The PDK used here is ASAP7 with modified .lib files: the timing, capacitance and power values were changed, while the .lef, .gds and wire RC files are unchanged. All results below are for the modified .lib, and differ from what the original PDK gives.

==> src/rtl/mod_n_serial_detector.sv <==
`default_nettype none
// ============================================================================
// mod_n_serial_detector : serial-number remainder / divisibility by DIVISOR
// Revision 1.0
// ============================================================================
module mod_n_serial_detector #(
  parameter int DIVISOR   = 3,
  parameter int MAX_BITS  = 32,
  parameter int LSB_FIRST = 0,
  localparam int RW = (DIVISOR > 2) ? $clog2(DIVISOR) : 1,
  localparam int CW = $clog2(MAX_BITS + 1)
) (
  input  logic          clk,
  input  logic          reset,
  input  logic          in,
  input  logic          in_valid,
  input  logic          clear,
  output logic          out,
  output logic [RW-1:0] remainder,
  output logic [CW-1:0] bit_count,
  output logic          len_sat
);

  localparam logic [RW:0]   DIV_EXT = (RW + 1)'(DIVISOR);
  localparam logic [CW-1:0] CNT_MAX = CW'(MAX_BITS);

  // Operands are always < 2*DIVISOR, so one conditional subtract suffices.
  function automatic logic [RW-1:0] mod_reduce(input logic [RW:0] s);
    return (s >= DIV_EXT) ? RW'(s - DIV_EXT) : RW'(s);
  endfunction

  logic [RW-1:0] r_q;
  logic [RW-1:0] base_r;
  logic [RW-1:0] r_nxt;
  logic [CW-1:0] cnt_q;
  logic [CW-1:0] base_cnt;
  logic [CW-1:0] cnt_nxt;

  // A clear coinciding with a valid bit updates from the empty number.
  always_comb begin
    base_r   = clear ? '0 : r_q;
    base_cnt = clear ? '0 : cnt_q;
    cnt_nxt  = (base_cnt == CNT_MAX) ? base_cnt : base_cnt + CW'(1);
  end

  generate
    if (LSB_FIRST != 0) begin : g_lsb
      logic [RW-1:0] w_q;
      logic [RW-1:0] base_w;
      logic [RW-1:0] w_nxt;

      always_comb begin
        base_w = clear ? RW'(1) : w_q;
        r_nxt  = mod_reduce({1'b0, base_r} + (in ? {1'b0, base_w} : '0));
        w_nxt  = mod_reduce({base_w, 1'b0});
      end

      always_ff @(posedge clk) begin
        if (reset) begin
          w_q <= RW'(1);
        end else if (in_valid) begin
          w_q <= w_nxt;
        end else if (clear) begin
          w_q <= RW'(1);
        end
      end
    end else begin : g_msb
      always_comb begin
        r_nxt = mod_reduce({base_r, in});
      end
    end
  endgenerate

  always_ff @(posedge clk) begin
    if (reset) begin
      r_q   <= '0;
      cnt_q <= '0;
    end else if (in_valid) begin
      r_q   <= r_nxt;
      cnt_q <= cnt_nxt;
    end else if (clear) begin
      r_q   <= '0;
      cnt_q <= '0;
    end
  end

  assign out       = (r_q == '0);
  assign remainder = r_q;
  assign bit_count = cnt_q;
  assign len_sat   = (cnt_q == CNT_MAX);

endmodule
`default_nettype wire

==> config.mk <==
export PLATFORM = asap7
export DESIGN_NAME = mod_n_serial_detector
export DESIGN_NICKNAME = d
export VERILOG_FILES = /design/src/rtl/mod_n_serial_detector.sv
export SDC_FILE = /design/constraint.sdc
export NUM_CORES = 1
export LEC_CHECK = 0
export BUFFER_PORTS_ARGS = -buffer_cell BUFx2_ASAP7_75t_R
export CORE_MARGIN = 2
export CORE_UTILIZATION = 35
export CORNER = TC
export DETAILED_ROUTE_END_ITERATION = 8
export SETUP_SLACK_MARGIN = 10.0
export SLEW_MARGIN = 20
export SYNTH_ARGS = -nofsm -noshare
export SYNTH_HDL_FRONTEND = slang
export SYNTH_SLANG_ARGS = --single-unit
export TC_NLDM_LIB_FILES = /design/modified/asap7sc7p5t_AO_RVT_TT_nldm_211120.lib /design/modified/asap7sc7p5t_INVBUF_RVT_TT_nldm_220122.lib /design/modified/asap7sc7p5t_OA_RVT_TT_nldm_211120.lib /design/modified/asap7sc7p5t_SIMPLE_RVT_TT_nldm_211120.lib /design/modified/asap7sc7p5t_SEQ_RVT_TT_nldm_220123.lib
==> constraint.sdc <==
# times in ps, capacitances in fF
create_clock -name clk -period 280 [get_ports clk]
set_input_delay 0 -clock clk [delete_from_list [all_inputs] [get_ports clk]]
set_output_delay 0 -clock clk [all_outputs]
set_load 5 [all_outputs]
==> asap7_excerpts/config.mk <==
# Excerpt of asap7/config.mk
# A value set with ?= is a default, which the design's own settings replace.
export DONT_USE_CELLS          = *x1p*_ASAP7* *xp*_ASAP7*
export DONT_USE_CELLS          += SDF* ICG*
export IO_PLACER_H             ?= M4
export IO_PLACER_V             ?= M5
export PLACE_DENSITY ?= 0.60
export MIN_ROUTING_LAYER       ?= M2
export MIN_CLK_ROUTING_LAYER   ?= M4
export MAX_ROUTING_LAYER       ?= M7
==> asap7_excerpts/tech.lef <==
# Excerpt of asap7/lef/asap7_tech_1x_201209.lef
LAYER M1
  TYPE ROUTING ;
  DIRECTION VERTICAL ;
  PITCH 0.036 ;
  WIDTH 0.018 ;
END M1
LAYER M2
  TYPE ROUTING ;
  DIRECTION HORIZONTAL ;
  WIDTH 0.018 ;
  PITCH 0.045 0.036 ;
END M2
LAYER M3
  TYPE ROUTING ;
  DIRECTION VERTICAL ;
  PITCH 0.036 ;
  WIDTH 0.018 ;
END M3
LAYER M4
  TYPE ROUTING ;
  DIRECTION HORIZONTAL ;
  PITCH 0.048 ;
  WIDTH 0.024 ;
END M4
LAYER M5
  TYPE ROUTING ;
  DIRECTION VERTICAL ;
  PITCH 0.048 ;
  WIDTH 0.024 ;
END M5
LAYER M6
  TYPE ROUTING ;
  DIRECTION HORIZONTAL ;
  PITCH 0.064 ;
  WIDTH 0.032 ;
END M6
LAYER M7
  TYPE ROUTING ;
  DIRECTION VERTICAL ;
  PITCH 0.064 ;
  WIDTH 0.032 ;
  TYPE ROUTING ;
  DIRECTION VERTICAL ;
END M7
# Excerpt of asap7/lef/asap7sc7p5t_28_R_1x_220121a.lef
SITE asap7sc7p5t
  CLASS CORE ;
  SIZE 0.054 BY 0.270 ;
END asap7sc7p5t
==> asap7_excerpts/setRC.tcl <==
# Excerpt of asap7/setRC.tcl
# kohm/um and fF/um, for estimates until the routed wires are extracted.
set_layer_rc -layer M2 -resistance 4.62311E-02 -capacitance 1.84542E-01
set_layer_rc -layer M3 -resistance 3.63251E-02 -capacitance 1.53955E-01
set_layer_rc -layer M4 -resistance 2.03083E-02 -capacitance 1.89434E-01
set_layer_rc -layer M5 -resistance 1.93005E-02 -capacitance 1.71593E-01
set_layer_rc -layer M6 -resistance 1.18619E-02 -capacitance 1.76146E-01
set_layer_rc -layer M7 -resistance 1.25311E-02 -capacitance 1.47030E-01
set_wire_rc -signal -resistance 3.23151E-02 -capacitance 1.73323E-01
set_wire_rc -clock -resistance 5.13971E-02 -capacitance 1.44549E-01
==> asap7_excerpts/modified/cells.lib <==
/* Modified .lib (not the original ASAP7 values) */
/* An excerpt, not the whole library; the values are the modified ones that the flow read. Cells:
   for some kinds of gate, the type with the most total area after synthesis of the first run. Some
   cells of the worst setup path after synthesis of the first run are included. Some of that path's
   arcs have their delay table, with only the index points near the path's slews and loads. Further
   tables are examples, with their first few index points only. All files have the units and
   conditions of the first. Other cells, attributes and tables are omitted. */
/* /design/modified/asap7sc7p5t_AO_RVT_TT_nldm_211120.lib (modified) */
library (asap7sc7p5t_AO_RVT_TT_nldm_211120) {
  delay_model : table_lookup;
  capacitive_load_unit (1,ff);
  leakage_power_unit : "1pW";
  time_unit : "1ps";
  voltage_unit : "1V";
  input_threshold_pct_fall : 50;
  input_threshold_pct_rise : 50;
  nom_voltage : 0.7;
  output_threshold_pct_fall : 50;
  output_threshold_pct_rise : 50;
  slew_lower_threshold_pct_fall : 10;
  slew_lower_threshold_pct_rise : 10;
  slew_upper_threshold_pct_fall : 90;
  slew_upper_threshold_pct_rise : 90;
  lu_table_template (delay_template_7x7_x1) {
    variable_1 : input_net_transition;
    variable_2 : total_output_net_capacitance;
  }
  power_lut_template (power_template_7x7_x1) {
    variable_1 : input_transition_time;
    variable_2 : total_output_net_capacitance;
  }
  cell (AO21x1_ASAP7_75t_R) {
    area : 0.08748;
    leakage_power () {
      value : 66.7332;
    }
    pin (Y) {
      direction : output;
      function : "(A1 * A2) + (B)";
      max_capacitance : 46.08;
      timing () {
        related_pin : "A1";
        timing_sense : positive_unate;
        timing_type : combinational;
        cell_rise (delay_template_7x7_x1) {
          index_1 ("5, 10, 20");
          index_2 ("0.72, 1.44, 2.88");
          values ( \
            "14.6408, 17.5144, 22.7361", \
            "15.6136, 18.4858, 23.7027", \
            "17.4006, 20.2759, 25.5034" \
          );
        }
      }
      internal_power () {
        related_pin : "B";
        when : "(!A1 * !A2)";
        rise_power (power_template_7x7_x1) {
          index_1 ("5, 10, 20");
          index_2 ("0.72, 1.44, 2.88");
          values ( \
            "0.152619, 0.15874, 0.163752", \
            "0.146337, 0.152113, 0.157309", \
            "0.140182, 0.14505, 0.151607" \
          );
        }
      }
    }
    pin (A1) {
      direction : input;
      capacitance : 0.494862;
    }
    pin (A2) {
      direction : input;
      capacitance : 0.507318;
    }
    pin (B) {
      direction : input;
      capacitance : 0.507956;
    }
  }
}
/* /design/modified/asap7sc7p5t_INVBUF_RVT_TT_nldm_220122.lib (modified) */
library (asap7sc7p5t_INVBUF_RVT_TT_nldm_211120) {
  lu_table_template (delay_template_7x7_x1) {
    variable_1 : input_net_transition;
    variable_2 : total_output_net_capacitance;
  }
  power_lut_template (power_template_7x7_x1) {
    variable_1 : input_transition_time;
    variable_2 : total_output_net_capacitance;
  }
  cell (BUFx6f_ASAP7_75t_R) {
    area : 0.1458;
    leakage_power () {
      value : 192.358;
    }
    pin (Y) {
      direction : output;
      function : "A";
      max_capacitance : 184.32;
      timing () {
        related_pin : "A";
        timing_sense : positive_unate;
        timing_type : combinational;
        cell_rise (delay_template_7x7_x1) {
          index_1 ("5, 10");
          index_2 ("2.88, 5.76, 11.52");
          values ( \
            "19.3893, 22.5857, 28.199", \
            "21.6743, 24.864, 30.4854" \
          );
        }
      }
    }
    pin (A) {
      direction : input;
      capacitance : 1.19084;
    }
  }
  cell (INVx1_ASAP7_75t_R) {
    area : 0.04374;
    leakage_power () {
      value : 26.091;
    }
    pin (Y) {
      direction : output;
      function : "!A";
      max_capacitance : 46.08;
      timing () {
        related_pin : "A";
        timing_sense : negative_unate;
        timing_type : combinational;
        cell_rise (delay_template_7x7_x1) {
          index_1 ("10, 20, 40");
          index_2 ("1.44, 2.88, 5.76");
          values ( \
            "14.0552, 20.9486, 34.773", \
            "18.475, 25.6092, 39.2736", \
            "25.0453, 34.1657, 48.3539" \
          );
        }
      }
      internal_power () {
        related_pin : "A";
        rise_power (power_template_7x7_x1) {
          index_1 ("5, 10, 20");
          index_2 ("0.72, 1.44, 2.88");
          values ( \
            "0.149538, 0.153451, 0.156094", \
            "0.142972, 0.146663, 0.147793", \
            "0.140669, 0.143002, 0.147641" \
          );
        }
      }
    }
    pin (A) {
      direction : input;
      capacitance : 0.570334;
    }
  }
}
/* /design/modified/asap7sc7p5t_OA_RVT_TT_nldm_211120.lib (modified) */
library (asap7sc7p5t_OA_RVT_TT_nldm_211120) {
  lu_table_template (delay_template_7x7_x1) {
    variable_1 : input_net_transition;
    variable_2 : total_output_net_capacitance;
  }
  cell (OA211x2_ASAP7_75t_R) {
    area : 0.11664;
    leakage_power () {
      value : 68.1318;
    }
    pin (Y) {
      direction : output;
      function : "(A1 * B * C) + (A2 * B * C)";
      max_capacitance : 92.16;
      timing () {
        related_pin : "A1";
        timing_sense : positive_unate;
        timing_type : combinational;
        cell_rise (delay_template_7x7_x1) {
          index_1 ("10, 20, 40");
          index_2 ("1.44, 2.88");
          values ( \
            "37.5988, 43.2854", \
            "41.7975, 47.4635", \
            "49.6573, 55.3464" \
          );
        }
      }
    }
    pin (A1) {
      direction : input;
      capacitance : 0.512497;
    }
    pin (A2) {
      direction : input;
      capacitance : 0.542753;
    }
    pin (B) {
      direction : input;
      capacitance : 0.413503;
    }
    pin (C) {
      direction : input;
      capacitance : 0.424677;
    }
  }
}
/* /design/modified/asap7sc7p5t_SIMPLE_RVT_TT_nldm_211120.lib (modified) */
library (asap7sc7p5t_SIMPLE_RVT_TT_nldm_211120) {
  lu_table_template (delay_template_7x7_x1) {
    variable_1 : input_net_transition;
    variable_2 : total_output_net_capacitance;
  }
  cell (AND2x2_ASAP7_75t_R) {
    area : 0.08748;
    leakage_power () {
      value : 124.322;
    }
    pin (Y) {
      direction : output;
      function : "(A * B)";
      max_capacitance : 92.16;
    }
    pin (A) {
      direction : input;
      capacitance : 0.584824;
    }
    pin (B) {
      direction : input;
      capacitance : 0.63685;
    }
  }
  cell (AND5x1_ASAP7_75t_R) {
    area : 0.11664;
    pin (Y) {
      direction : output;
      function : "(A * B * C * D * E)";
      max_capacitance : 368.64;
      timing () {
        related_pin : "D";
        timing_sense : positive_unate;
        timing_type : combinational;
        cell_rise (delay_template_7x7_x1) {
          index_1 ("20, 40, 80, 160");
          index_2 ("5.76, 11.52");
          values ( \
            "91.4119, 125.547", \
            "95.874, 130.005", \
            "103.078, 137.415", \
            "113.796, 148.321" \
          );
        }
      }
    }
    pin (A) {
      direction : input;
      capacitance : 0.623699;
    }
    pin (B) {
      direction : input;
      capacitance : 0.565871;
    }
    pin (C) {
      direction : input;
      capacitance : 0.564748;
    }
    pin (D) {
      direction : input;
      capacitance : 0.566489;
    }
    pin (E) {
      direction : input;
      capacitance : 0.611079;
    }
  }
  cell (NAND2x1_ASAP7_75t_R) {
    area : 0.08748;
    leakage_power () {
      value : 79.3749;
    }
    pin (Y) {
      direction : output;
      function : "(!A) + (!B)";
      max_capacitance : 46.08;
      timing () {
        related_pin : "A";
        timing_sense : negative_unate;
        timing_type : combinational;
        cell_rise (delay_template_7x7_x1) {
          index_1 ("5, 10, 20");
          index_2 ("0.72, 1.44");
          values ( \
            "9.85825, 12.6742", \
            "11.4879, 14.3963", \
            "14.9632, 17.8168" \
          );
        }
      }
    }
    pin (A) {
      direction : input;
      capacitance : 0.881263;
    }
    pin (B) {
      direction : input;
      capacitance : 0.881395;
    }
  }
  cell (NOR2x1_ASAP7_75t_R) {
    area : 0.08748;
    leakage_power () {
      value : 40.2108;
    }
    pin (Y) {
      direction : output;
      function : "(!A * !B)";
      max_capacitance : 46.08;
      timing () {
        related_pin : "B";
        timing_sense : negative_unate;
        timing_type : combinational;
        cell_fall (delay_template_7x7_x1) {
          index_1 ("10, 20");
          index_2 ("0.72, 1.44");
          values ( \
            "10.5106, 13.3884", \
            "13.5512, 17.2076" \
          );
        }
      }
    }
    pin (A) {
      direction : input;
      capacitance : 1.06144;
    }
    pin (B) {
      direction : input;
      capacitance : 1.07821;
    }
  }
  cell (OR3x1_ASAP7_75t_R) {
    area : 0.08748;
    leakage_power () {
      value : 63.2234;
    }
    pin (Y) {
      direction : output;
      function : "(A) + (B) + (C)";
      max_capacitance : 46.08;
      timing () {
        related_pin : "A";
        timing_sense : positive_unate;
        timing_type : combinational;
        cell_rise (delay_template_7x7_x1) {
          index_1 ("5, 10, 20");
          index_2 ("0.72, 1.44");
          values ( \
            "15.6995, 19.3107", \
            "17.6769, 21.2812", \
            "21.0694, 24.6824" \
          );
        }
      }
    }
    pin (A) {
      direction : input;
      capacitance : 0.496868;
    }
    pin (B) {
      direction : input;
      capacitance : 0.464572;
    }
    pin (C) {
      direction : input;
      capacitance : 0.464812;
    }
  }
  cell (XNOR2x1_ASAP7_75t_R) {
    area : 0.17496;
    leakage_power () {
      value : 116.174;
    }
    pin (Y) {
      direction : output;
      function : "(A * B) + (!A * !B)";
      max_capacitance : 46.08;
      timing () {
        related_pin : "A";
        timing_sense : positive_unate;
        timing_type : combinational;
        when : "B";
        cell_rise (delay_template_7x7_x1) {
          index_1 ("5, 10, 20");
          index_2 ("0.72, 1.44");
          values ( \
            "22.3006, 24.8145", \
            "23.9614, 26.3648", \
            "27.5831, 29.9745" \
          );
        }
      }
    }
    pin (A) {
      direction : input;
      capacitance : 1.68671;
    }
    pin (B) {
      direction : input;
      capacitance : 1.68315;
    }
  }
}
/* /design/modified/asap7sc7p5t_SEQ_RVT_TT_nldm_220123.lib (modified) */
library (asap7sc7p5t_SEQ_RVT_TT_nldm_220123) {
  lu_table_template (delay_template_7x7) {
    variable_1 : input_net_transition;
    variable_2 : total_output_net_capacitance;
  }
  power_lut_template (passive_power_template_7x1) {
    variable_1 : input_transition_time;
  }
  cell (DFFHQNx1_ASAP7_75t_R) {
    area : 0.2916;
    leakage_power () {
      value : 124.058;
    }
    pin (QN) {
      direction : output;
      function : "IQN";
      max_capacitance : 46.08;
      timing () {
        related_pin : "CLK";
        timing_sense : non_unate;
        timing_type : rising_edge;
        cell_fall (delay_template_7x7) {
          index_1 ("5, 10");
          index_2 ("0.72, 1.44, 2.88");
          values ( \
            "37.6791, 42.0222, 48.9243", \
            "39.1223, 43.4642, 50.367" \
          );
        }
      }
    }
    pin (CLK) {
      direction : input;
      capacitance : 0.507968;
      internal_power () {
        when : "(!D * !QN)";
        fall_power (passive_power_template_7x1) {
          index_1 ("5, 10, 20");
          values ( \
            "0.751726, 0.747231, 0.739503" \
          );
        }
      }
    }
    pin (D) {
      direction : input;
      capacitance : 0.59794;
    }
    ff (IQN,IQNN) {
      clocked_on : "CLK";
      next_state : "!D";
    }
  }
}
Results with the modified .lib:
; ---- Word level (Yosys, flattened, before mapping)
; Cells that the tools add are included.
[word_totals]
out_inout_bits = 10
elab_cells = 14
register_bits = 8
input_bits = 5
[classes]
n_mux = 6
n_eq_ne = 2
magnitude_cmp = 1
reduce_logical = 1
n_addsub = 2
[op_table]
columns = op, count
row1 = two-way mux 6 bit, 3
row2 = "equality test 6 bit, second input constant", 2
row3 = "adder 6 x 1 -> 6 bit, second input constant", 1
row4 = two-way mux 2 bit, 3
row5 = ">= comparator 3 x 2 -> 1 bit, second input constant", 1
row6 = logical NOT 2 bit, 1
row7 = "subtractor 2 bit, second input constant", 1

; ---- Longest topological paths before layout
; Gate-level depths: netlist of the first run.
[depth]
ltp_word = 4
depth_mapped = 6
depth_no_buf = 4

; ---- Worst setup path before layout of the first run
; OpenSTA, ideal clock, no wires.
[synth_timing]
path_kind = register -> register
from = register cnt_q[5], in the netlist bit_count[5]
to = register cnt_q[0], in the netlist bit_count[0]
synth_period_minus_slack_ps = 221.0
slack_ps = 59.0
n_path_buf = 0
setup_time_ps = 5.4
path_stages_with_launch = 5
arrival_ps = 215.6
required_ps = 274.6
cell_sequence = DFFHQNx1 INVx1 AND5x1 OA211x2 NOR2x1
[synth_via]
elab_chain_len = 4
[synth_lines]
columns = element, line
row1 = start: declaration, 35  ; logic [CW-1:0] cnt_q;
row2 = start signal: assignment, 80  ; cnt_q <= cnt_nxt;
row3 = two-way mux 6 bit, -
row4 = equality test 6 bit, 43  ; cnt_nxt = (base_cnt == CNT_MAX) ? base_cnt : base_cnt + CW'(1);
row5 = two-way mux 6 bit, 43
row6 = two-way mux 6 bit, 78  ; end else if (in_valid) begin
; No other way between the ends.
; A chain may end at the register's enable or synchronous reset.

; ---- Final worst setup path of the first run
[layout_timing]
from = register cnt_q[5], in the netlist bit_count[5]
to = output port len_sat
[layout_via]
elab_chain_len = 1
[layout_lines]
columns = element, line
row1 = equality test 6 bit, 90  ; assign len_sat = (cnt_q == CNT_MAX);
row2 = end: declaration, 21  ; output logic len_sat
; No other way between the ends.

; ---- The excerpt's cells in the synthesized netlist of the first run
[synth_cells_by_type]
columns = cell_type, count, area_um2
row1 = DFFHQNx1, 8, 2.333
row2 = AO21x1, 5, 0.437
row3 = INVx1, 10, 0.437
row4 = AND2x2, 4, 0.350
row5 = BUFx6f, 2, 0.292
row6 = NAND2x1, 3, 0.262
row7 = OR3x1, 3, 0.262
row8 = OA211x2, 2, 0.233
row9 = NOR2x1, 2, 0.175
row10 = XNOR2x1, 1, 0.175
row11 = AND5x1, 1, 0.117
row12 = other types (8), 12, 1.181
row13 = total, 53, 6.255

; ---- Slew, load and delay along the worst setup path after synthesis of the first run
; OpenSTA, ideal clock, no wires.
[synth_launch]
path_kind = register -> register
launch_clock_arrival_ps = 0.0
[synth_arcs]
columns = cell_type, arc, edge_in_out, input_slew_ps, output_load_fF, cell_delay_ps, out_arrival_ps
row1 = DFFHQNx1, CLK -> QN, rise -> fall, 0.0, 2.38, 45.1, 45.1
row2 = INVx1, A -> Y, fall -> rise, 26.1, 5.57, 41.1, 86.2
row3 = AND5x1, D -> Y, rise -> rise, 63.4, 1.14, 72.6, 158.8
row4 = OA211x2, A1 -> Y, rise -> rise, 30.4, 1.08, 44.5, 203.3
row5 = NOR2x1, B -> Y, rise -> fall, 17.8, 0.59, 12.3, 215.6
[synth_path_end]
arrival_ps = 215.6
required_ps = 274.6
slack_ps = 59.0

Results with the modified .lib:
==> results of run 1 <==
==> tightest hold or removal path, stage by stage <==
cell and delay, ps:
BUFx2_ASAP7_75t_R 23, NOR2x1_ASAP7_75t_R 28, AO21x1_ASAP7_75t_R 23
==> per-stage QoR <==
| stage | util | cells |
|---|---|---|
| 2_1_floorplan | - | 53 |
| 3_3_place_gp | 0.467 | 95 |
| 3_5_place_dp | 0.467 | 95 |
| 4_1_cts | 0.493 | 101 |
| 5_1_grt | 0.498 | 102 |
| 6_report | 0.498 | 102 |
==> layout by cell type (no fill, tap or decap) <==
cell / synthesis / final
OA211x2_ASAP7_75t_R: 2 / 2
INVx4_ASAP7_75t_R: 1 / 1
AND3x2_ASAP7_75t_R: 1 / 1
DFFHQNx1_ASAP7_75t_R: 8 / 8
OR3x1_ASAP7_75t_R: 3 / 3
OA21x2_ASAP7_75t_R: 1 / 1
BUFx2_ASAP7_75t_R: 0 / 20
OR2x2_ASAP7_75t_R: 1 / 1
BUFx3_ASAP7_75t_R: 0 / 1
NAND2x1_ASAP7_75t_R: 3 / 3
NOR2x1_ASAP7_75t_R: 2 / 2
AND5x1_ASAP7_75t_R: 1 / 1
AND2x2_ASAP7_75t_R: 4 / 4
INVx1_ASAP7_75t_R: 10 / 10
AO21x1_ASAP7_75t_R: 5 / 5
OR4x1_ASAP7_75t_R: 1 / 1
AND3x1_ASAP7_75t_R: 4 / 4
OAI21x1_ASAP7_75t_R: 2 / 2
XNOR2x1_ASAP7_75t_R: 1 / 1
AND4x2_ASAP7_75t_R: 1 / 1
==> timing repair <==
item / 4_1_cts / 5_1_grt
hold endpoints to repair: 2 / 0
hold buffers: 3 / 0
setup endpoints to repair: 0 / 1
setup buffers: 0 / 1
==> sequential cells by signal (all words and copies together) (netlist names) <==
register   cells
remainder      2
bit_count      6
==> power breakdown <==
group / switching [W] / internal [W]
registers: 0.000000926 / 0.0000452
clock network: 0.0000116 / 0.0000136
logic: 0.00000579 / 0.00000594
total: 0.0000183 / 0.0000648
==> routing by layer <==
layer	part of all wire	up-vias	wire length [um]	global-route usage
M1	-	209	-	-
M6	0	0	0	0
M4	0.065	13	8	0.0103
M7	0	-	0	0
M5	0.12	0	15	0.0245
M3	0.41	25	50	0.0401
M2	0.39	216	48	0.0447
==> cell families after synthesis <==
kind of cell	synth area share
AND/OR/NAND/NOR	0.308
AO/OA/AOI/OAI	0.161
flip-flops	0.373
XOR/XNOR	0.0280
buffers and inverters	0.131
==> worst min-delay path by stage <==
| stage | start | to | slack, ps | depth (start not counted) |
|---|---|---|---|---|
| after floorplan | reset | bit_count[0]$_SDFF_PP0_ | 0.4 | 1 |
| after global placement | reset | bit_count[0]$_SDFF_PP0_ | 31 | 2 |
| after detailed placement | reset | bit_count[0]$_SDFF_PP0_ | 30 | 2 |
| after CTS | clear | remainder[0]$_SDFF_PP0_ | 12 | 3 |
| after global routing | clear | remainder[0]$_SDFF_PP0_ | 12 | 3 |
| final | clear | remainder[0]$_SDFF_PP0_ | 11 | 3 |
==> area by class of cell <==
| type | instances | area (um2) | area share |
|---|---|---|---|
| Multi-Input combinational cell | 32 | 3.11 | 0.370 |
| Sequential cell | 8 | 2.33 | 0.278 |
| Timing Repair Buffer | 18 | 1.33 | 0.158 |
| Tap cell | 30 | 0.875 | 0.104 |
| Inverter | 11 | 0.525 | 0.0626 |
| Clock buffer | 3 | 0.219 | 0.0261 |
==> reports/results.md, run 1 <==
* 7.86 um2 — instance area after placement
* 0.786 — slew margin rel.
* finished clean — status
* 252 ps — Arr. time, crit path
* 2.90 mV — worst vdd rail ir drop
* 0.373 — Seq/Total Area, Yosys
* 2 — number of buffers and inverters on the critical path
* 0 — Slew Limit Fails
* 22 ps — CTS clk-pin slew, worst paths
* 0.373 — area share of the largest cell type after synthesis
* 104 um — placed wire-length estimate
* 65 ps — delay contributed by the slowest stage of the critical path
* register — type of origin of the critical path
* simple AND/OR/NAND/NOR gates — kind of cell adding the most delay to the critical path
* 280 ps — required time of the worst setup path
* 68.4 ps — Least-Margin Pin Slew
* 64 ps — slack of the worst reg-to-reg path
* 3960 MHz — maximum clock rate
* bit_count[5]$_SDFF_PP0_ — end of the worst register-to-register path
* 16.8 um2 — core outline area
* 0 ps — final setup TNS
* 4.36 nW — static leakage
* 0.482 — Placer Congestion
* 9 — maximum number of pins on one net before global-route repair
* 2 — Bufs on Longest Clock Path
* 34.0% — synth-to-layout area growth
* 252 ps — final worst path period need
* 0 — share of synthesized flip-flops with an asynchronous set or reset
* 3 — number of buffers inserted during clock tree synthesis
* 15 — io pins
* 454 — via count of the first global-routing pass
* false — RSZ-0062 raised after global routing
* DFFHQNx1_ASAP7_75t_R 37%, AO21x1_ASAP7_75t_R 7.0%, INVx1_ASAP7_75t_R 7.0% — top area cells in the synthesized netlist
* INVx1 > AND5x1 > AND2x2 > BUFx2 — critical path cell sequence
* 79 — Net count, final
* 0 — DRC errors left
* 8.38 um2 — final instance area
* 15 — number of rows created at floorplan
* DFFHQNx1_ASAP7_75t_R — most area-hungry cell type in the Yosys netlist
* 57.6 ps — DP Worst Slack
* 2.95 ps — worst clock skew on the final layout
* 19 — library cells used by synthesis
* 0.371 — starting density of the core
* 9 — drt initial violations
* 201 um — global-route wire length before repair
* 1.21 um — average routed wire per standard cell
* 4.54 — Vias/cell
* bit_count[5]$_SDFF_PP0_ — Crit. Startpoint
* 123 um — Detailed Route WL
* 8.23 um — Die Span Y
* 0.901 — fraction of the cycle the final worst path needs
* 9910 mW/mm2 — power density normalized to cell area
* 0.118 um2 — mean cell area of the mapped netlist
* 27.7 ps — post-route setup slack
* done — TritonCTS clock tree
* 11.0 ps — Worst Hold Margin
* 0 — count of max-cap constraint violations
* 0.0000831 W — overall power after layout
* 0 — number of gates resized after CTS
* 0 — grt total ovfl
* 14 — count of input and output buffers
* 0 — remaining antenna violation count after routing
* DFFHQNx1_ASAP7_75t_R — flip-flop cell with the highest count after synthesis
* AND5x1_ASAP7_75t_R — slowest stage cell on the critical path
* len_sat — endpoint of the most critical setup path
* bit_count[2]$_SDFF_PP0_ — start of the worst register-to-register path
* 0 — Setup violations, final
* reg -> out — class of the most critical setup path
* 8.23 um — DIE WIDTH
* 2 — drt first pass iters
* 99 — filler cell count in the final layout
* 0 — number of antenna repair diodes
* 8 — count of clock tree sinks
* 4 — Stages on worst setup path
* in -> reg — class of the worst hold path
* 51 ps — clock insertion delay at the later pin of the skew report
* 1 — Synth Warn #
* BUFx2_ASAP7_75t_R — master cell of the clock root buffer
* primary output — critical path capture point type
* 2 — worst-path fanout max
* 58 — syn nets
* 1 — number of levels the H-tree was split into
* 8 — register bit count reported by yosys
* 0 — endpoints failing hold
* INVx1_ASAP7_75t_R — most repeated cell in the gate-level netlist after synthesis
* 3 — reg2reg path depth
* 67.7 um2 — die outline area
* 6.26 um2 — post-synthesis instance area
* 10 x INVx1_ASAP7_75t_R, 8 x DFFHQNx1_ASAP7_75t_R, 5 x AO21x1_ASAP7_75t_R — most frequent cells after synthesis
* 0.0240 — Total GRT Usage
* 53 — count of mapped cells out of synthesis
* 463 — total vias in the final route
* 0.444 — layout cell share with drive strength beyond 1
Note: power is estimated with default switching activity, not from simulation.
==> inputs of run 2 (changes only) <==
CORE_UTILIZATION = 30   (was 35)
Results with the modified .lib:
==> run 2 against run 1 <==
Net effect:
- wire length increased by 2.4%
- total power increased by 0.55%
- global-route usage shrank 0.16 points
- hold slack better by 0.98 ps
- count of clock-buffer cells in the layout unchanged
- largest cell class unchanged
==> reports/results.md, run 2 (synthesized netlist as in run 1, its figures left out) <==
* 8 — count of clock tree sinks
* 66 ps — delay contributed by the slowest stage of the critical path
* done — TritonCTS clock tree
* 451 — via count of the first global-routing pass
* 280 ps — required time of the worst setup path
* AND5x1_ASAP7_75t_R — slowest stage cell on the critical path
* 2 — drt first pass iters
* 19 x BUFx2_ASAP7_75t_R, 10 x INVx1_ASAP7_75t_R, 8 x DFFHQNx1_ASAP7_75t_R — most used cells in the layout excluding fill and tap cells
* 66.7 ps — Least-Margin Pin Slew
* 0 — number of buffers inserted to repair setup after CTS
* 0 — count of max-cap constraint violations
* 14 — count of input and output buffers
* 1.22 um — average routed wire per standard cell
* 103 — post-route non-filler standard cell count
* 0 — Slew Limit Fails
* 19.4 um2 — core outline area
* 4.67 — Vias/cell
* 259 ps — final worst path period need
* 3 — number of cells traversed by the worst hold path
* 51 ps — clock insertion delay at the later pin of the skew report
* 0 — remaining antenna violation count after routing
* 126 um — Detailed Route WL
* 0 — Setup violations, final
* 0 — number of antenna repair diodes
* in -> reg — class of the worst hold path
* 0.0000648 W — internal power contribution
* 2 — Bufs on Longest Clock Path
* 259 ps — Arr. time, crit path
* 0.792 — slew margin rel.
* 0.307 — proportion of power drawn by the clock network
* 3860 MHz — maximum clock rate
* 6 — max FFs per register
* 78 — Net count, final
* 21.0 ps — post-route setup slack
* 0.437 — layout cell share with drive strength beyond 1
* 22 ps — CTS clk-pin slew, worst paths
* 202 um — global-route wire length before repair
* 15 — io pins
* 4.29 nW — static leakage
* 3 — reg2reg path depth
* primary output — critical path capture point type
* 0.0000835 W — overall power after layout
* 9 — maximum number of pins on one net before global-route repair
* 2.80 ps — worst clock skew on the final layout
* 33.8% — synth-to-layout area growth
* 73.4 um2 — die outline area
* BUFx2_ASAP7_75t_R — master cell of the clock root buffer
* 97 — placed cells
* bit_count[5]$_SDFF_PP0_ — Crit. Startpoint
* 0.00810 — M4 routing resource usage after global routing
* 0.925 — fraction of the cycle the final worst path needs
* finished clean — status
* 0.0445 — M2 demand-to-capacity share in global routing
* 0.0333 — M3 Track Usage GR
* INVx1 > AND5x1 > AND2x2 > BUFx3 — critical path cell sequence
* 8.57 um — DIE WIDTH
* 0 — DRC errors left
* 60.1 ps — DP Worst Slack
* 0 ps — final setup TNS
* bit_count[5]$_SDFF_PP0_ — end of the worst register-to-register path
* 0.0000187 W — switching power
* 9980 mW/mm2 — power density normalized to cell area
* clear — start point of the worst hold path
* len_sat — endpoint of the most critical setup path
* 0 — grt total ovfl
* M2 — most utilized layer in the global route result
* 20 — drt initial violations
* 0.552 — relative contribution of sequential cells to total power
* 12.0 ps — Worst Hold Margin
* 3 — number of buffers inserted during clock tree synthesis
* 0.477 — Placer Congestion
* 0.224 — switching share of power
* 1 — number of levels the H-tree was split into
* 104 um — placed wire-length estimate
* register — type of origin of the critical path
* 0 — endpoints failing hold
* 2.22 mV — worst vdd rail ir drop
* BUFx2_ASAP7_75t_R — most common cell after layout, fill and taps aside
* bit_count[0]$_SDFF_PP0_ — start of the worst register-to-register path
* reg -> out — class of the most critical setup path
* 16 — number of rows created at floorplan
* 0.141 — combinational cell fraction of total power
* 8.57 um — Die Span Y
* false — RSZ-0062 raised after global routing
* 0.323 — starting density of the core
* 481 — total vias in the final route
* 64 ps — slack of the worst reg-to-reg path
* 0.0223 — Total GRT Usage
* 3 — worst-path fanout max
run 2: how the worst min path moves through the flow:
| stage | to |
|---|---|
| after floorplan | bit_count[0]$_SDFF_PP0_ |
| after global placement | bit_count[0]$_SDFF_PP0_ |
| after detailed placement | bit_count[0]$_SDFF_PP0_ |
| after CTS | remainder[0]$_SDFF_PP0_ |
| after global routing | bit_count[1]$_SDFF_PP0_ |
| final | remainder[0]$_SDFF_PP0_ |
run 2: through the flow:
| step | util | cell area, um2 |
|---|---|---|
| 4_1_cts | 0.431 | 8.35 |
| 6_report | 0.432 | 8.37 |
| 5_1_grt | 0.432 | 8.37 |
| 2_1_floorplan | - | 6.25 |
| 3_5_place_dp | 0.409 | 7.92 |
| 3_3_place_gp | 0.409 | 7.92 |
run 2: final cells by class:
| class | count | area, um2 |
|---|---|---|
| Inverter | 11 | 0.525 |
| Clock buffer | 3 | 0.219 |
| Fill cell | 114 | 11.0 |
| Tap cell | 32 | 0.933 |
| Sequential cell | 8 | 2.33 |
| Timing Repair Buffer | 17 | 1.25 |
| Multi-Input combinational cell | 32 | 3.11 |
run 2: per-layer routing:
| layer | wire length, um | vias to the layer above | share of wire |
|---|---|---|---|
| M2 | 51 | 233 | 0.40 |
| M6 | 0 | 0 | 0 |
| M4 | 6 | 15 | 0.048 |
| M1 | - | 207 | - |
| M3 | 51 | 26 | 0.40 |
| M5 | 15 | 0 | 0.12 |
| M7 | 0 | - | 0 |
run 2: power by group through the flow:
stage | clock network (W) | registers [W] | logic, W
after floorplan | 0 | 0.0000478 | 0.00000832
after global placement | 0 | 0.0000479 | 0.0000111
after detailed placement | 0 | 0.0000480 | 0.0000110
after CTS | 0.0000259 | 0.0000462 | 0.0000118
after global routing | 0.0000275 | 0.0000461 | 0.0000123
final | 0.0000256 | 0.0000461 | 0.0000118
run 2: worst max-delay path: cells and delay by family (launching register included):
family	cells	cell delay [ps]
flip-flops	1	52
buffers and inverters	2	52
AND/OR/NAND/NOR	2	103
run 2: timing repair:
action,CTS,global route
endpoints found under the hold margin,2,0
hold buffers,3,0
resized for setup,0,1
endpoints found under the setup margin,0,1
==> inputs of run 3 (changes only) <==
==> constraint.sdc (replaced) <==
# times in ps, capacitances in fF
create_clock -name clk -period 280 [get_ports clk]
set_input_delay 56 -clock clk [delete_from_list [all_inputs] [get_ports clk]]
set_output_delay 56 -clock clk [all_outputs]
set_load 5 [all_outputs]
Results with the modified .lib:
==> run 3 against run 2 <==
Net effect:
- the flow now finishes with violations (negative setup slack)
- clock skew is 0.25 ps higher
- hold slack better by 18 ps
- clock power is 2% lower
- critical path depth is 1 lower
- register-to-register slack worse by 24 ps
- sequential power hardly changed
- combinational power is 3% lower
- count of clock-buffer cells in the layout stayed put
- sequential share of layout area is 1.5 points lower
- maximum frequency is 10% lower
- sequential cell count stayed put
- critical path type unchanged
- critical endpoint unchanged
- largest power group unchanged
- highest routed layer unchanged
==> reports/results.md, run 3 (synthesized netlist as in run 1, its figures left out) <==
* complete, but fails checks — status
* negative setup slack — violated checks
* 40 ps — slack of the worst reg-to-reg path
* 73.4 um2 — die outline area
* -8.49 ps — post-route setup slack
* true — RSZ-0062 raised after global routing
* 2.48 mV — worst vdd rail ir drop
* 127 — filler cell count in the final layout
* 16 — number of rows created at floorplan
* 4.85 nW — static leakage
* 8.00 um2 — instance area after placement
* 0.477 — Placer Congestion
* 4.83 — Vias/cell
* 1 — Setup violations, final
* 3.28 um2 — Multi-input gate area
* 0 — remaining antenna violation count after routing
* 8.57 um — Die Span Y
* 210 um — global-route wire length before repair
* 2 — Bufs on Longest Clock Path
* 8.84 um2 — final instance area
* 8 — maximum number of pins on one net before global-route repair
* 507 — total vias in the final route
* 0 — endpoints failing hold
* 1 — number of levels the H-tree was split into
* 41.3% — synth-to-layout area growth
* 4 — reg2reg path depth
* 288 ps — final worst path period need
* 0.0226 — Total GRT Usage
* register — type of origin of the critical path
* 9370 mW/mm2 — power density normalized to cell area
* 134 um — Detailed Route WL
* 71.1 ps — Least-Margin Pin Slew
* 0 — number of antenna repair diodes
* 20 ps — CTS clk-pin slew, worst paths
* 1.03 — fraction of the cycle the final worst path needs
* 2.33 um2 — sequential standard cell area
* 0 — Slew Limit Fails
* done — TritonCTS clock tree
* 0.479 — layout cell share with drive strength beyond 1
* primary output — critical path capture point type
* BUFx2_ASAP7_75t_R — master cell of the clock root buffer
* 8 — count of clock tree sinks
* 14 — count of input and output buffers
* 0.778 — slew margin rel.
* 8.57 um — DIE WIDTH
* 4 — worst-path fanout max
* 105 — post-route non-filler standard cell count
* 3.05 ps — worst clock skew on the final layout
* 0.323 — starting density of the core
* in -> reg — class of the worst hold path
* 51 ps — clock insertion delay at the later pin of the skew report
* 104 um — placed wire-length estimate
* reg -> out — class of the most critical setup path
* 0.0000828 W — overall power after layout
* 80 — Net count, final
* 16 x BUFx2_ASAP7_75t_R, 9 x INVx1_ASAP7_75t_R, 8 x DFFHQNx1_ASAP7_75t_R — most used cells in the layout excluding fill and tap cells
* 1.28 um — average routed wire per standard cell
* 98 — placed cells
* BUFx2_ASAP7_75t_R — most common cell after layout, fill and taps aside
* 0 — DRC errors left
* 3 — number of buffers inserted during clock tree synthesis
* 2 — drt first pass iters
* 17 — drt initial violations
* 3470 MHz — maximum clock rate
* 0 — grt total ovfl
* 2 — number of cells traversed by the worst hold path
* 0 — total of hold buffers inserted after clock tree synthesis
* 224 ps — required time of the worst setup path
* 19.4 um2 — core outline area
* 6 — max FFs per register
* 0 — count of max-cap constraint violations
* 475 — via count of the first global-routing pass
* 232 ps — Arr. time, crit path
* 15 — io pins
[run 3: area by class of cell]
class / instances / share of cell area
multi-input cells: 32 / 0.371
flip-flops and latches: 8 / 0.264
repair buffers: 19 / 0.173
well taps: 32 / 0.106
inverters: 11 / 0.0611
clock buffers: 3 / 0.0248
[run 3: metrics by stage]
stage,setup WS (ps),setup TNS (ps),utilization,hold slack [ps]
final,-8.49,-8.49,0.456,30.0
after global routing,-14.0,-14.0,0.456,28.6
after CTS,-10.4,-10.4,0.447,29.6
after detailed placement,18.9,0,0.413,72.2
after global placement,20.2,0,0.413,72.6
after floorplan,14.4,0,-,56.4
[run 3: repair_timing]
item                                    4_1_cts  5_1_grt
gates resized for setup                       4        1
pin swaps                                     1        0
endpoints found under the setup margin        1        1
setup buffers                                 4        0
[run 3: path summary, 6_finish.rpt]
path | from | end
max reg2reg | bit_count[2]$_SDFF_PP0_ | bit_count[5]$_SDFF_PP0_
min reg2reg | bit_count[1]$_SDFF_PP0_ | bit_count[2]$_SDFF_PP0_
max | bit_count[1]$_SDFF_PP0_ | len_sat
min | reset | bit_count[0]$_SDFF_PP0_
[run 3: routing by layer]
layer | vias to the layer above | wire (um) | GRT usage
M3 | 22 | 54 | 0.0341
M6 | 0 | 0 | 0
M7 | - | 0 | 0
M4 | 14 | 6 | 0.00486
M5 | 0 | 14 | 0.0246
M2 | 260 | 57 | 0.0491
M1 | 211 | - | -
[run 3: worst max-delay path, cell delays in order, from the launching register on]
cell and delay, ps:
DFFHQNx1_ASAP7_75t_R 54, AND5x2_ASAP7_75t_R 65, AND2x2_ASAP7_75t_R 36, BUFx6f_ASAP7_75t_R 27
[run 3: power by group]
group / switching, W / leakage, nW / internal (W) / total [W]
registers: 0.000000971 / 0.954 / 0.0000453 / 0.0000462
clock network: 0.0000115 / 0.0962 / 0.0000136 / 0.0000251
logic: 0.00000581 / 3.80 / 0.00000562 / 0.0000114
total: 0.0000183 / 4.85 / 0.0000645 / 0.0000828
